### src/rtl/chan_serializer.sv
// Frame-to-sample serializer: buffers one parallel frame and emits its channels
// one per enabled cycle, back-to-back across frames when the next one is waiting.
module chan_serializer #(
  parameter int DATA_WIDTH   = 16,
  parameter int NUM_CHANNELS = 4,
  localparam int COUNT_WIDTH = $clog2(NUM_CHANNELS)
) (
  input  logic                               clk,
  input  logic                               rst_n,
  input  logic                               ena,
  input  logic                               in_valid,
  output logic                               in_ready,
  input  logic [NUM_CHANNELS*DATA_WIDTH-1:0] din,
  output logic [DATA_WIDTH-1:0]              dout,
  output logic                               dout_valid,
  output logic [COUNT_WIDTH-1:0]             dout_chan,
  output logic                               dout_first,
  output logic                               dout_last,
  output logic                               underrun
);

  localparam int FRAME_WIDTH = NUM_CHANNELS * DATA_WIDTH;
  localparam logic [COUNT_WIDTH-1:0] LAST_CHAN = COUNT_WIDTH'(NUM_CHANNELS - 1);

  typedef enum logic {
    IDLE,
    SHIFT
  } state_t;

  state_t                   state_q, state_d;
  logic [COUNT_WIDTH-1:0]   cnt_q, cnt_d;
  logic [FRAME_WIDTH-1:0]   hold_q, hold_d;
  logic                     hold_full_q, hold_full_d;
  logic [FRAME_WIDTH-1:0]   shift_q, shift_d;
  logic [DATA_WIDTH-1:0]    dout_q, dout_d;
  logic                     dout_valid_q, dout_valid_d;
  logic                     first_q, first_d;
  logic                     last_q, last_d;
  logic                     underrun_q, underrun_d;
  logic                     capture;
  logic                     load;
  logic [COUNT_WIDTH-1:0]   cnt_inc;

  always_comb begin
    state_d      = state_q;
    cnt_d        = cnt_q;
    shift_d      = shift_q;
    dout_d       = dout_q;
    first_d      = first_q;
    last_d       = last_q;
    dout_valid_d = 1'b0;
    underrun_d   = 1'b0;
    load         = 1'b0;
    cnt_inc      = cnt_q + 1'b1;
    capture      = in_valid & ~hold_full_q;

    if (ena) begin
      case (state_q)
        IDLE: begin
          load = hold_full_q;
        end
        SHIFT: begin
          if (cnt_q != LAST_CHAN) begin
            cnt_d        = cnt_inc;
            dout_d       = shift_q[DATA_WIDTH-1:0];
            shift_d      = shift_q >> DATA_WIDTH;
            dout_valid_d = 1'b1;
            first_d      = 1'b0;
            last_d       = (cnt_inc == LAST_CHAN);
          end else if (hold_full_q) begin
            load = 1'b1;
          end else begin
            state_d    = IDLE;
            underrun_d = 1'b1;
          end
        end
        default: state_d = IDLE;
      endcase
    end

    // Loading consumes the buffer; channel 0 leaves immediately, the rest wait in the shifter.
    if (load) begin
      state_d      = SHIFT;
      cnt_d        = '0;
      dout_d       = hold_q[DATA_WIDTH-1:0];
      shift_d      = hold_q >> DATA_WIDTH;
      dout_valid_d = 1'b1;
      first_d      = 1'b1;
      last_d       = 1'b0;
    end

    hold_d      = capture ? din : hold_q;
    hold_full_d = capture ? 1'b1 : (load ? 1'b0 : hold_full_q);
  end

  always_ff @(posedge clk or negedge rst_n) begin
    if (!rst_n) begin
      state_q      <= IDLE;
      cnt_q        <= '0;
      hold_q       <= '0;
      hold_full_q  <= 1'b0;
      shift_q      <= '0;
      dout_q       <= '0;
      dout_valid_q <= 1'b0;
      first_q      <= 1'b0;
      last_q       <= 1'b0;
      underrun_q   <= 1'b0;
    end else begin
      state_q      <= state_d;
      cnt_q        <= cnt_d;
      hold_q       <= hold_d;
      hold_full_q  <= hold_full_d;
      shift_q      <= shift_d;
      dout_q       <= dout_d;
      dout_valid_q <= dout_valid_d;
      first_q      <= first_d;
      last_q       <= last_d;
      underrun_q   <= underrun_d;
    end
  end

  assign in_ready   = ~hold_full_q;
  assign dout       = dout_q;
  assign dout_valid = dout_valid_q;
  assign dout_chan  = cnt_q;
  assign dout_first = first_q;
  assign dout_last  = last_q;
  assign underrun   = underrun_q;

endmodule
### config.mk
export PLATFORM = asap7
export DESIGN_NAME = chan_serializer
export DESIGN_NICKNAME = d
export VERILOG_FILES = /design/src/rtl/chan_serializer.sv
export SDC_FILE = /design/constraint.sdc
export NUM_CORES = 1
export LEC_CHECK = 0
export BUFFER_PORTS_ARGS = -buffer_cell BUFx2_ASAP7_75t_R
export CORE_ASPECT_RATIO = 1.75
export CORE_UTILIZATION = 56
export CORNER = BC
export DETAILED_ROUTE_END_ITERATION = 10
export HOLD_SLACK_MARGIN = 3.0
export PLACE_DENSITY = 0.81
export SLEW_MARGIN = 20
export SYNTH_ARGS = -nofsm -noshare
export SYNTH_HDL_FRONTEND = slang
export SYNTH_SLANG_ARGS = --single-unit
### constraint.sdc
# times in ps, capacitances in fF
create_clock -name clk -period 220 [get_ports clk]
set_clock_uncertainty 15 [all_clocks]
set_input_delay 44 -clock clk [delete_from_list [all_inputs] [get_ports clk]]
set_output_delay 44 -clock clk [all_outputs]
set_load 0.5 [all_outputs]
==> flow_summary.json, run 1 <==
{
  "drt_first_iter_violations": 158,
  "crit_path_start_kind": "flop",
  "synth_cell_type_count": 25,
  "violations": "setup timing",
  "irDropWorstVdd_mv": 13.1,
  "worst_slew_pin_slew_ps": 114,
  "wl_per_cell_um": 1.82,
  "rr_startpoint": "dout_chan[0]$_DFFE_PN0P_",
  "clockRootBuffer": "BUFx4",
  "cp-startpoint": "dout_chan[0]$_DFFE_PN0P_",
  "place_area_sq_um": 105,
  "arrival_ps": 260,
  "grt_pass1_vias": 6580,
  "drc_errors": 0,
  "numCtsBuffers": 17,
  "clk_latency_ps": 62,
  "critPathMaxFanout": 50,
  "n_fill_cell": 662,
  "holdWs_ps": 4.24,
  "crit_path_end_kind": "flop",
  "layout_commonest_cell": "BUFx2",
  "seq_area_frac_synth_pct": 57.1,
  "wl_m2_um": 561,
  "first_pass_iters": 4,
  "die_w_um": 11.6,
  "crit_slowest_cell": "DFFASRHQNx1",
  "path_cells": "OR2x6 > NAND3x2 > BUFx6f > OAI21x1 > AO32x1",
  "cp.required_ps": 259,
  "clock.fmax_mhz": 4540,
  "synthCells": 527,
  "setup_ws_ps": -0.219,
  "multi_input_area_sq_um": 33.1,
  "ant_nets": 0,
  "yosys_warnings": 1,
  "start_util_pct": 57.4,
  "grt_first_pass_wirelength_um": 3170,
  "hp-class": "input pin to flop",
  "synth-seq-cells": 136,
  "setup_violations": 1,
  "via_per_inst": 6.31,
  "drive_above_1_share_pct": 35.9,
  "grt_use_total_pct": 11.3,
  "run_status": "finished, violations left",
  "drv_cap": 0,
  "crit_family": "flip-flops",
  "clockBufferDepth": 2,
  "core_area_sq_um": 157,
  "num_rows": 61,
  "finalCritPeriodShare_pct": 100,
  "tns_ps": -0.219,
  "min_period_ps": 220,
  "max_stage_delay_ps": 52,
  "wirelength_um": 1950,
  "grt_overflow": 0,
  "place.gp.congestion": 0.554,
  "dp_hpwl_um": 1230,
  "avgSynthCellArea_sq_um": 0.171,
  "final_cell_mix": "BUFx2 (270), DFFASRHQNx1 (136), TIEHIx1 (136)",
  "syn-cell-area_sq_um": 90.4,
  "io_buffer_count": 90,
  "cts_sinks": 136,
  "fin_cells": 1067,
  "htreeDepth": 4,
  "cp-endpoint": "dout[14]$_DFFE_PN0P_",
  "route.m4.wl_um": 160,
  "grt_max_degree": 51,
  "stdcell_area_sq_um": 123,
  "rrSetupSlack_ps": -0.2,
  "utilization_pct": 78.3,
  "synthToLayoutAreaGrowth_pct": 36.4,
  "seq_area_sq_um": 51.6,
  "nets": 1000,
  "diodes": 0,
  "crit_type": "flop to flop",
  "placed_cells": 855,
  "power.leakage_nw": 53.8,
  "m3_length_um": 1130,
  "worst-path-buf-inv": 1,
  "path_clk_slew_ps": 11,
  "finalMaxSlewViolations": 0,
  "p_per_area_nw_per_um2": 39100,
  "crit_cells": 5,
  "slew_headroom_pct": 64.5,
  "cts_tree": "built",
  "vias": 6736,
  "r2r-end": "dout[14]$_DFFE_PN0P_",
  "rr_worst_depth": 5,
  "io_pins": 91,
  "hold_viol_final": 0,
  "rsz0062_at_grt": "no",
  "die_y_um": 18.8,
  "die-area_sq_um": 218
}
-- power breakdown --
part | internal (mW) | switching, mW | leakage [nW]
logic | 0.980 | 0.934 | 33.3
registers | 1.57 | 0.343 | 15.5
clock network | 0.608 | 0.390 | 4.91
total | 3.16 | 1.67 | 53.8
-- worst min-delay path by stage --
| stage | start | endpoint | slack, ps | cells after the start |
|---|---|---|---|---|
| after global routing | din[12] | hold_q[12]$_DFFE_PN0P_ | 3 | 4 |
| after floorplan | rst_n | dout[0]$_DFFE_PN0P_ | 12 | 0 |
| final | din[29] | hold_q[29]$_DFFE_PN0P_ | 4 | 4 |
| after global placement | shift_q[47]$_DFFE_PN0P_ | shift_q[47]$_DFFE_PN0P_ | 22 | 1 |
| after detailed placement | shift_q[47]$_DFFE_PN0P_ | shift_q[47]$_DFFE_PN0P_ | 23 | 1 |
| after CTS | din[43] | hold_q[43]$_DFFE_PN0P_ | 3 | 4 |
-- metrics by stage --
stage	setup WS [ps]	power [mW]
6_report	-0.219	4.82
5_1_grt	2.68	4.96
4_1_cts	8.35	4.79
3_5_place_dp	16.4	3.59
3_3_place_gp	18.5	3.55
2_1_floorplan	32.9	3.35
-- worst min-delay path: stages --
cell and delay [ps]:
BUFx2 10, BUFx2 12, BUFx2 12, AO21x1 14
-- cell families after synthesis --
| logic type | after synthesis | synth area share, % |
|---|---|---|
| AOI/OAI and AO/OA | 185 | 23.0 |
| buffers and inverters | 69 | 6.28 |
| DFF | 136 | 57.1 |
| other | 1 | 0.0484 |
| and+or+nand+nor | 136 | 13.6 |
-- layer usage --
layer / vias to the layer above / GRT usage, % / part of all wire [%]
M1: 2514 / - / -
M2: 3674 / 22.1 / 29
M3: 467 / 26.4 / 58
M4: 81 / 2.67 / 8.2
M5: 0 / 3.86 / 4.5
M6: 0 / 0 / 0
M7: - / 0 / 0
-- what timing repair did --
| item | in CTS | in global routing |
|---|---|---|
| setup buffers | 0 | 0 |
| gates resized for setup | 0 | 0 |
| hold buffers | 172 | 8 |
| endpoints found under the hold margin | 98 | 8 |
-- area by class of cell --
| class | instances | area share, % |
|---|---|---|
| Sequential cell | 136 | 41.8 |
| Multi-Input combinational cell | 321 | 26.9 |
| Timing Repair Buffer | 295 | 18.3 |
| Tie cell | 136 | 4.83 |
| Clock buffer | 24 | 3.79 |
| Tap cell | 122 | 2.89 |
| Inverter | 25 | 0.911 |
| Clock inverter | 8 | 0.568 |
-- sequential cells by signal, summed over array words and instances (netlist names) --
name / count
hold_full_q: 1
underrun: 1
shift_q: 48
dout_last: 1
state_q: 1
dout: 16
dout_chan: 2
hold_q: 64
dout_first: 1
dout_valid: 1
-- Yosys cell counts --
library cell,number,area (sq um)
AO22x1,37,4.86
NOR2x1,62,5.42
AOI22x1,1,0.146
NAND2x1,17,1.49
AND3x1,50,4.37
BUFx2,24,1.75
OAI21x1,12,1.40
TIEHIx1,1,0.0437
BUFx6f,15,2.19
OAI22x1,16,2.33
OR2x6,1,0.175
AOI21x1,36,4.20
OA21x2,3,0.306
INVx1,23,1.01
NAND3x2,1,0.292
AO211x2,1,0.233
AO32x1,13,1.52
INVx2,2,0.117
AND2x2,2,0.175
BUFx12f,1,0.262
NAND2x2,2,0.292
AND4x1,1,0.102
DFFASRHQNx1,136,51.6
BUFx3,4,0.350
AO21x1,66,5.77
Power figures use the tool's default switching activity.
==> run 2, diff against run 1 <==
==> constraint.sdc (replaced) <==
# times in ps, capacitances in fF
create_clock -name clk -period 220 [get_ports clk]
set_clock_uncertainty 15 [all_clocks]
set_input_delay 11 -clock clk [delete_from_list [all_inputs] [get_ports clk]]
set_output_delay 11 -clock clk [all_outputs]
set_load 0.5 [all_outputs]
==> run 2 against run 1 <==
Net effect:
- the run still ends with setup timing unresolved
- largest power group is now combinational logic
- critical endpoint is now shift_q[21]$_DFFE_PN0P_
- clock power fell by 5.8%
- sequential share of layout area fell by 3.6 points
- via count rose by 16%
- register-to-register slack got worse by 29 ps
- routed wire length rose by 24%
- power rose by 4.7%
- first-iteration DRC count rose by 68%
- critical path depth did not move
- flip-flop and latch count did not move
- sequential power barely moved
==> flow_summary.json, run 2 (same netlist as run 1, synthesis figures left out) <==
{
  "run_status": "finished, violations left",
  "violations": "setup timing",
  "power.leakage_nw": 61.1,
  "n_fill_cell": 536,
  "diodes": 0,
  "finalMaxSlewViolations": 0,
  "irDropWorstVdd_mv": 13.6,
  "p_per_area_nw_per_um2": 37400,
  "die-area_sq_um": 218,
  "hp-class": "input pin to flop",
  "setup_ws_ps": -29.4,
  "nets": 1160,
  "rr_worst_depth": 5,
  "grt_pass1_vias": 6622,
  "drc_errors": 0,
  "final_cell_mix": "BUFx2 (430), DFFASRHQNx1 (136), TIEHIx1 (136)",
  "switching_share_pct": 35.7,
  "clk_latency_ps": 63,
  "min_period_ps": 249,
  "grt_overflow": 0,
  "grt_first_pass_wirelength_um": 3170,
  "place_area_sq_um": 105,
  "crit_type": "flop to flop",
  "r2r-end": "shift_q[21]$_DFFE_PN0P_",
  "drive_above_1_share_pct": 45.2,
  "stdcell_area_sq_um": 135,
  "hold_viol_final": 0,
  "core_area_sq_um": 157,
  "max_stage_delay_ps": 48,
  "crit_family": "compound AO/OA/AOI/OAI gates",
  "cts_sinks": 136,
  "p_switching_mw": 1.80,
  "wl_per_cell_um": 1.97,
  "wirelength_um": 2420,
  "htreeDepth": 4,
  "vias": 7843,
  "worst-path-buf-inv": 1,
  "largest_reg_flops": 64,
  "cp-startpoint": "dout_chan[1]$_DFFE_PN0P_",
  "start_util_pct": 57.4,
  "ant_nets": 0,
  "path_clk_slew_ps": 13,
  "synthToLayoutAreaGrowth_pct": 49.4,
  "cts_tree": "built",
  "sequentialPowerShare_pct": 38.0,
  "io_pins": 91,
  "cts_resized": 0,
  "finalCritPeriodShare_pct": 113,
  "place.gp.congestion": 0.543,
  "num_rows": 61,
  "pwr-share-comb_pct": 43.4,
  "p_int_mw": 3.25,
  "setup_violations": 34,
  "first_pass_iters": 4,
  "die_w_um": 11.6,
  "path_cells": "OR2x6 > NAND3x2 > BUFx24 > AO22x1 > AOI21x1",
  "io_buffer_count": 90,
  "multi_input_area_sq_um": 33.1,
  "dp_hpwl_um": 1190,
  "clockPowerShare_pct": 18.6,
  "clock.fmax_mhz": 4010,
  "via_per_inst": 6.39,
  "fin_cells": 1227,
  "die_y_um": 18.8,
  "rr_startpoint": "dout_chan[1]$_DFFE_PN0P_",
  "grt_use_total_pct": 11.2,
  "worst_slew_pin_slew_ps": 178,
  "top_register": "hold_q",
  "rrSetupSlack_ps": -29,
  "numCtsBuffers": 17,
  "holdWs_ps": 5.44,
  "cp-endpoint": "shift_q[21]$_DFFE_PN0P_",
  "crit_path_end_kind": "flop",
  "grt_max_degree": 86,
  "layout_commonest_cell": "BUFx2",
  "crit_slowest_cell": "DFFASRHQNx1",
  "seq_area_sq_um": 51.6,
  "slew_headroom_pct": 44.4,
  "rsz0062_at_grt": "no",
  "crit_path_start_kind": "flop",
  "clockRootBuffer": "BUFx4",
  "cp.required_ps": 251,
  "placed_cells": 853,
  "crit_cells": 5,
  "clockBufferDepth": 2,
  "drv_cap": 0,
  "critPathMaxFanout": 85,
  "drt_first_iter_violations": 266,
  "arrival_ps": 281
}
==> run 2: cell count changes in the layout (fill, tap and decap cells not counted), sizes merged <==
cell | before | now
BUF | 319 | 475
INV | 33 | 37
==> run 2: layout make-up <==
type                            count  area share (%)
Clock buffer                       20            2.85
Clock inverter                     12           0.810
Inverter                           25           0.832
Multi-Input combinational cell    321            24.6
Sequential cell                   136            38.2
Tap cell                          122            2.64
Tie cell                          136            4.41
Timing Repair Buffer              455            25.7
==> run 2: worst min-delay path: cells and delay by family <==
kind	cells	cell delay, ps
buffers and inverters	6	71
AO/OA/AOI/OAI	1	14
==> run 2: how the worst min path moves through the flow <==
stage,startpoint,to,slack (ps),cells after the start
floorplan,rst_n,dout[0]$_DFFE_PN0P_,-21,0
detailed placement,rst_n,dout_last$_DFFE_PN0P_,2,1
global route,din[53],hold_q[53]$_DFFE_PN0P_,4,7
finish,din[13],hold_q[13]$_DFFE_PN0P_,5,7
CTS,din[39],hold_q[39]$_DFFE_PN0P_,-53,2
global placement,rst_n,dout_last$_DFFE_PN0P_,2,1
==> run 2: metal layers <==
metal / GRT usage, % / wire length [um] / part of all wire, % / vias up
M4: 2.69 / 256 / 11 / 111
M5: 3.91 / 97 / 4.0 / 0
M1: - / - / - / 2834
M7: 0 / 0 / 0 / -
M6: 0 / 0 / 0 / 0
M2: 22.6 / 658 / 27 / 4167
M3: 25.7 / 1410 / 58 / 731
==> run 2: through the flow <==
stage	total power, mW	utilization, %	worst slack, ps	TNS [ps]
after floorplan	3.35	-	32.9	0
after CTS	4.82	78.1	19.0	0
after detailed placement	3.62	66.8	23.2	0
final	5.05	85.7	-29.4	-611
after global routing	5.16	85.7	6.47	0
after global placement	3.58	66.8	24.7	0
==> run 2: power groups by stage <==
| stage | clock, mW | sequential, mW | combinational [mW] |
|---|---|---|---|
| after floorplan | 0 | 1.86 | 1.48 |
| after global placement | 0 | 1.91 | 1.66 |
| after detailed placement | 0 | 1.92 | 1.69 |
| after CTS | 0.930 | 1.90 | 1.98 |
| after global routing | 0.968 | 1.94 | 2.26 |
| final | 0.940 | 1.92 | 2.19 |
==> run 2: timing repair <==
item | in CTS | in global routing
setup endpoints to repair | 0 | 16
hold endpoints to repair | 224 | 86
hold buffers | 178 | 162
setup buffers | 0 | 2
==> run 3, diff against run 2 <==
--- a/config.mk
+++ b/config.mk
@@ -6,12 +6,15 @@
 export NUM_CORES = 1
 export LEC_CHECK = 0
 export BUFFER_PORTS_ARGS = -buffer_cell BUFx2_ASAP7_75t_R
+export CELL_PAD_IN_SITES_DETAIL_PLACEMENT = 0
+export CELL_PAD_IN_SITES_GLOBAL_PLACEMENT = 1
 export CORE_ASPECT_RATIO = 1.75
-export CORE_UTILIZATION = 56
+export CORE_MARGIN = 0.5
+export CORE_UTILIZATION = 48
 export CORNER = BC
 export DETAILED_ROUTE_END_ITERATION = 10
 export HOLD_SLACK_MARGIN = 3.0
-export PLACE_DENSITY = 0.81
+export PLACE_DENSITY = 0.83
 export SLEW_MARGIN = 20
 export SYNTH_ARGS = -nofsm -noshare
 export SYNTH_HDL_FRONTEND = slang
==> run 3 against run 2 <==
Net effect:
- the flow still finishes with violations (setup timing)
- combinational power fell by 3%
- fmax increased by 13%
- hold slack improved by 0.30 ps
- sequential power is essentially flat
- flip-flop and latch count unchanged
- critical path type unchanged
- largest cell class unchanged
- sequential share of layout area shrank 0.18 points
- cell count increased by 0.98%
- final area rose by 0.49%
- clock power grew 2%
- via count is 5.3% lower
- setup slack improved by 28 ps
==> flow_summary.json, run 3 (same netlist as run 1, synthesis figures left out) <==
{
  "cts_hold_buf": 182,
  "crit_path_start_kind": "flop",
  "cts_sinks": 136,
  "finalMaxSlewViolations": 0,
  "drc_errors": 0,
  "holdWs_ps": 5.74,
  "diodes": 0,
  "die-area_sq_um": 218,
  "place_area_sq_um": 106,
  "clockBufferDepth": 2,
  "critPathMaxFanout": 60,
  "hp-class": "input pin to flop",
  "rsz0062_at_grt": "no",
  "clk_latency_ps": 63,
  "top_register": "hold_q",
  "drv_cap": 0,
  "largest_reg_flops": 64,
  "synthToLayoutAreaGrowth_pct": 50.1,
  "setup_ws_ps": -1.32,
  "ant_nets": 0,
  "dp_hpwl_um": 1190,
  "first_pass_iters": 3,
  "place.gp.congestion": 0.560,
  "num_rows": 67,
  "nets": 1163,
  "min_period_ps": 221,
  "place_ws_ps": 17.2,
  "crit_path_end_kind": "flop",
  "run_status": "finished, violations left",
  "cp.required_ps": 260,
  "layout_commonest_cell": "BUFx2",
  "grt_overflow": 0,
  "grt_max_degree": 61,
  "violations": "setup timing",
  "cts_setup_buffers": 0,
  "die_y_um": 19.1,
  "die_w_um": 11.4,
  "path_clk_slew_ps": 11,
  "finalCritPeriodShare_pct": 101,
  "stdcell_area_sq_um": 136,
  "power.leakage_nw": 61.4,
  "slew_headroom_pct": 74.6,
  "start_util_pct": 48.4,
  "core_area_sq_um": 187,
  "clock.fmax_mhz": 4520,
  "grt_first_pass_wirelength_um": 2980,
  "drive_above_1_share_pct": 45.2,
  "io_pins": 91,
  "worst_slew_pin_slew_ps": 81.2,
  "wirelength_um": 2130,
  "via_per_inst": 6.00,
  "crit_type": "flop to flop",
  "numCtsBuffers": 17,
  "vias": 7430,
  "setup_violations": 2,
  "htreeDepth": 4,
  "drt_first_iter_violations": 180,
  "p_per_area_nw_per_um2": 36800,
  "final_cell_mix": "BUFx2 (435), DFFASRHQNx1 (136), TIEHIx1 (136)",
  "hold_viol_final": 0,
  "n_fill_cell": 843,
  "grt_pass1_vias": 6374,
  "wl_per_cell_um": 1.72,
  "arrival_ps": 261,
  "clockRootBuffer": "BUFx4",
  "io_buffer_count": 90,
  "grt_use_total_pct": 10.9,
  "cts_resized": 0,
  "irDropWorstVdd_mv": 12.1,
  "cts_tree": "built"
}
run 3: path summary, 6_finish.rpt:
check / from / endpoint / slack, ps / depth (start not counted)
setup / recovery: dout_chan[0]$_DFFE_PN0P_ / shift_q[24]$_DFFE_PN0P_ / -1 / 5
hold / removal: ena / dout_chan[0]$_DFFE_PN0P_ / 6 / 6
setup reg to reg: dout_chan[0]$_DFFE_PN0P_ / shift_q[24]$_DFFE_PN0P_ / -1 / 5
hold reg to reg: shift_q[35]$_DFFE_PN0P_ / shift_q[35]$_DFFE_PN0P_ / 23 / 1
max in group asynchronous: rst_n / shift_q[9]$_DFFE_PN0P_ / 115 / 8
min in group asynchronous: rst_n / dout_chan[0]$_DFFE_PN0P_ / 10 / 7
run 3: report_power, final:
part           switching, mW  internal (mW)  leakage [nW]
registers              0.339           1.57          15.5
clock network          0.343          0.616          4.65
logic                  0.980           1.14          41.2
total                   1.66           3.32          61.4
run 3: routing by layer:
layer / wire (um) / vias to the layer above / global-route usage (%) / share of wire (%)
M7: 0 / - / 0 / 0
M6: 0 / 0 / 0 / 0
M5: 67 / 0 / 3.53 / 3.1
M4: 153 / 91 / 2.51 / 7.2
M3: 1280 / 429 / 24.7 / 60
M2: 630 / 4073 / 21.8 / 30
M1: - / 2837 / - / -
run 3: stage by stage:
step	std cells	power [mW]	setup TNS [ps]	utilization (%)
6_report	1239	4.99	-1.62	72.7
3_5_place_dp	868	3.62	0	56.6
3_3_place_gp	868	3.60	0	56.6
4_1_cts	1079	4.86	0	66.4
5_1_grt	1239	5.13	0	72.7
2_1_floorplan	662	3.35	0	-
run 3: worst max-delay path: stages (launching register included):
cell and delay, ps:
DFFASRHQNx1 52, OR2x6 29, NAND3x2 24, BUFx24 28
AO22x1 32, AOI21x1 8
run 3: cell type report:
cell class                 count  area, sq um  share of cell area (%)
sequential                   136         51.6                    38.0
inverter                      25         1.12                   0.828
clock inverter                 1       0.0729                  0.0537
tap                          134         3.91                    2.88
timing repair buffer         458         34.9                    25.7
multi-input combinational    321         33.1                    24.4
tie                          136         5.95                    4.39
clock buffer                  28         5.00                    3.69
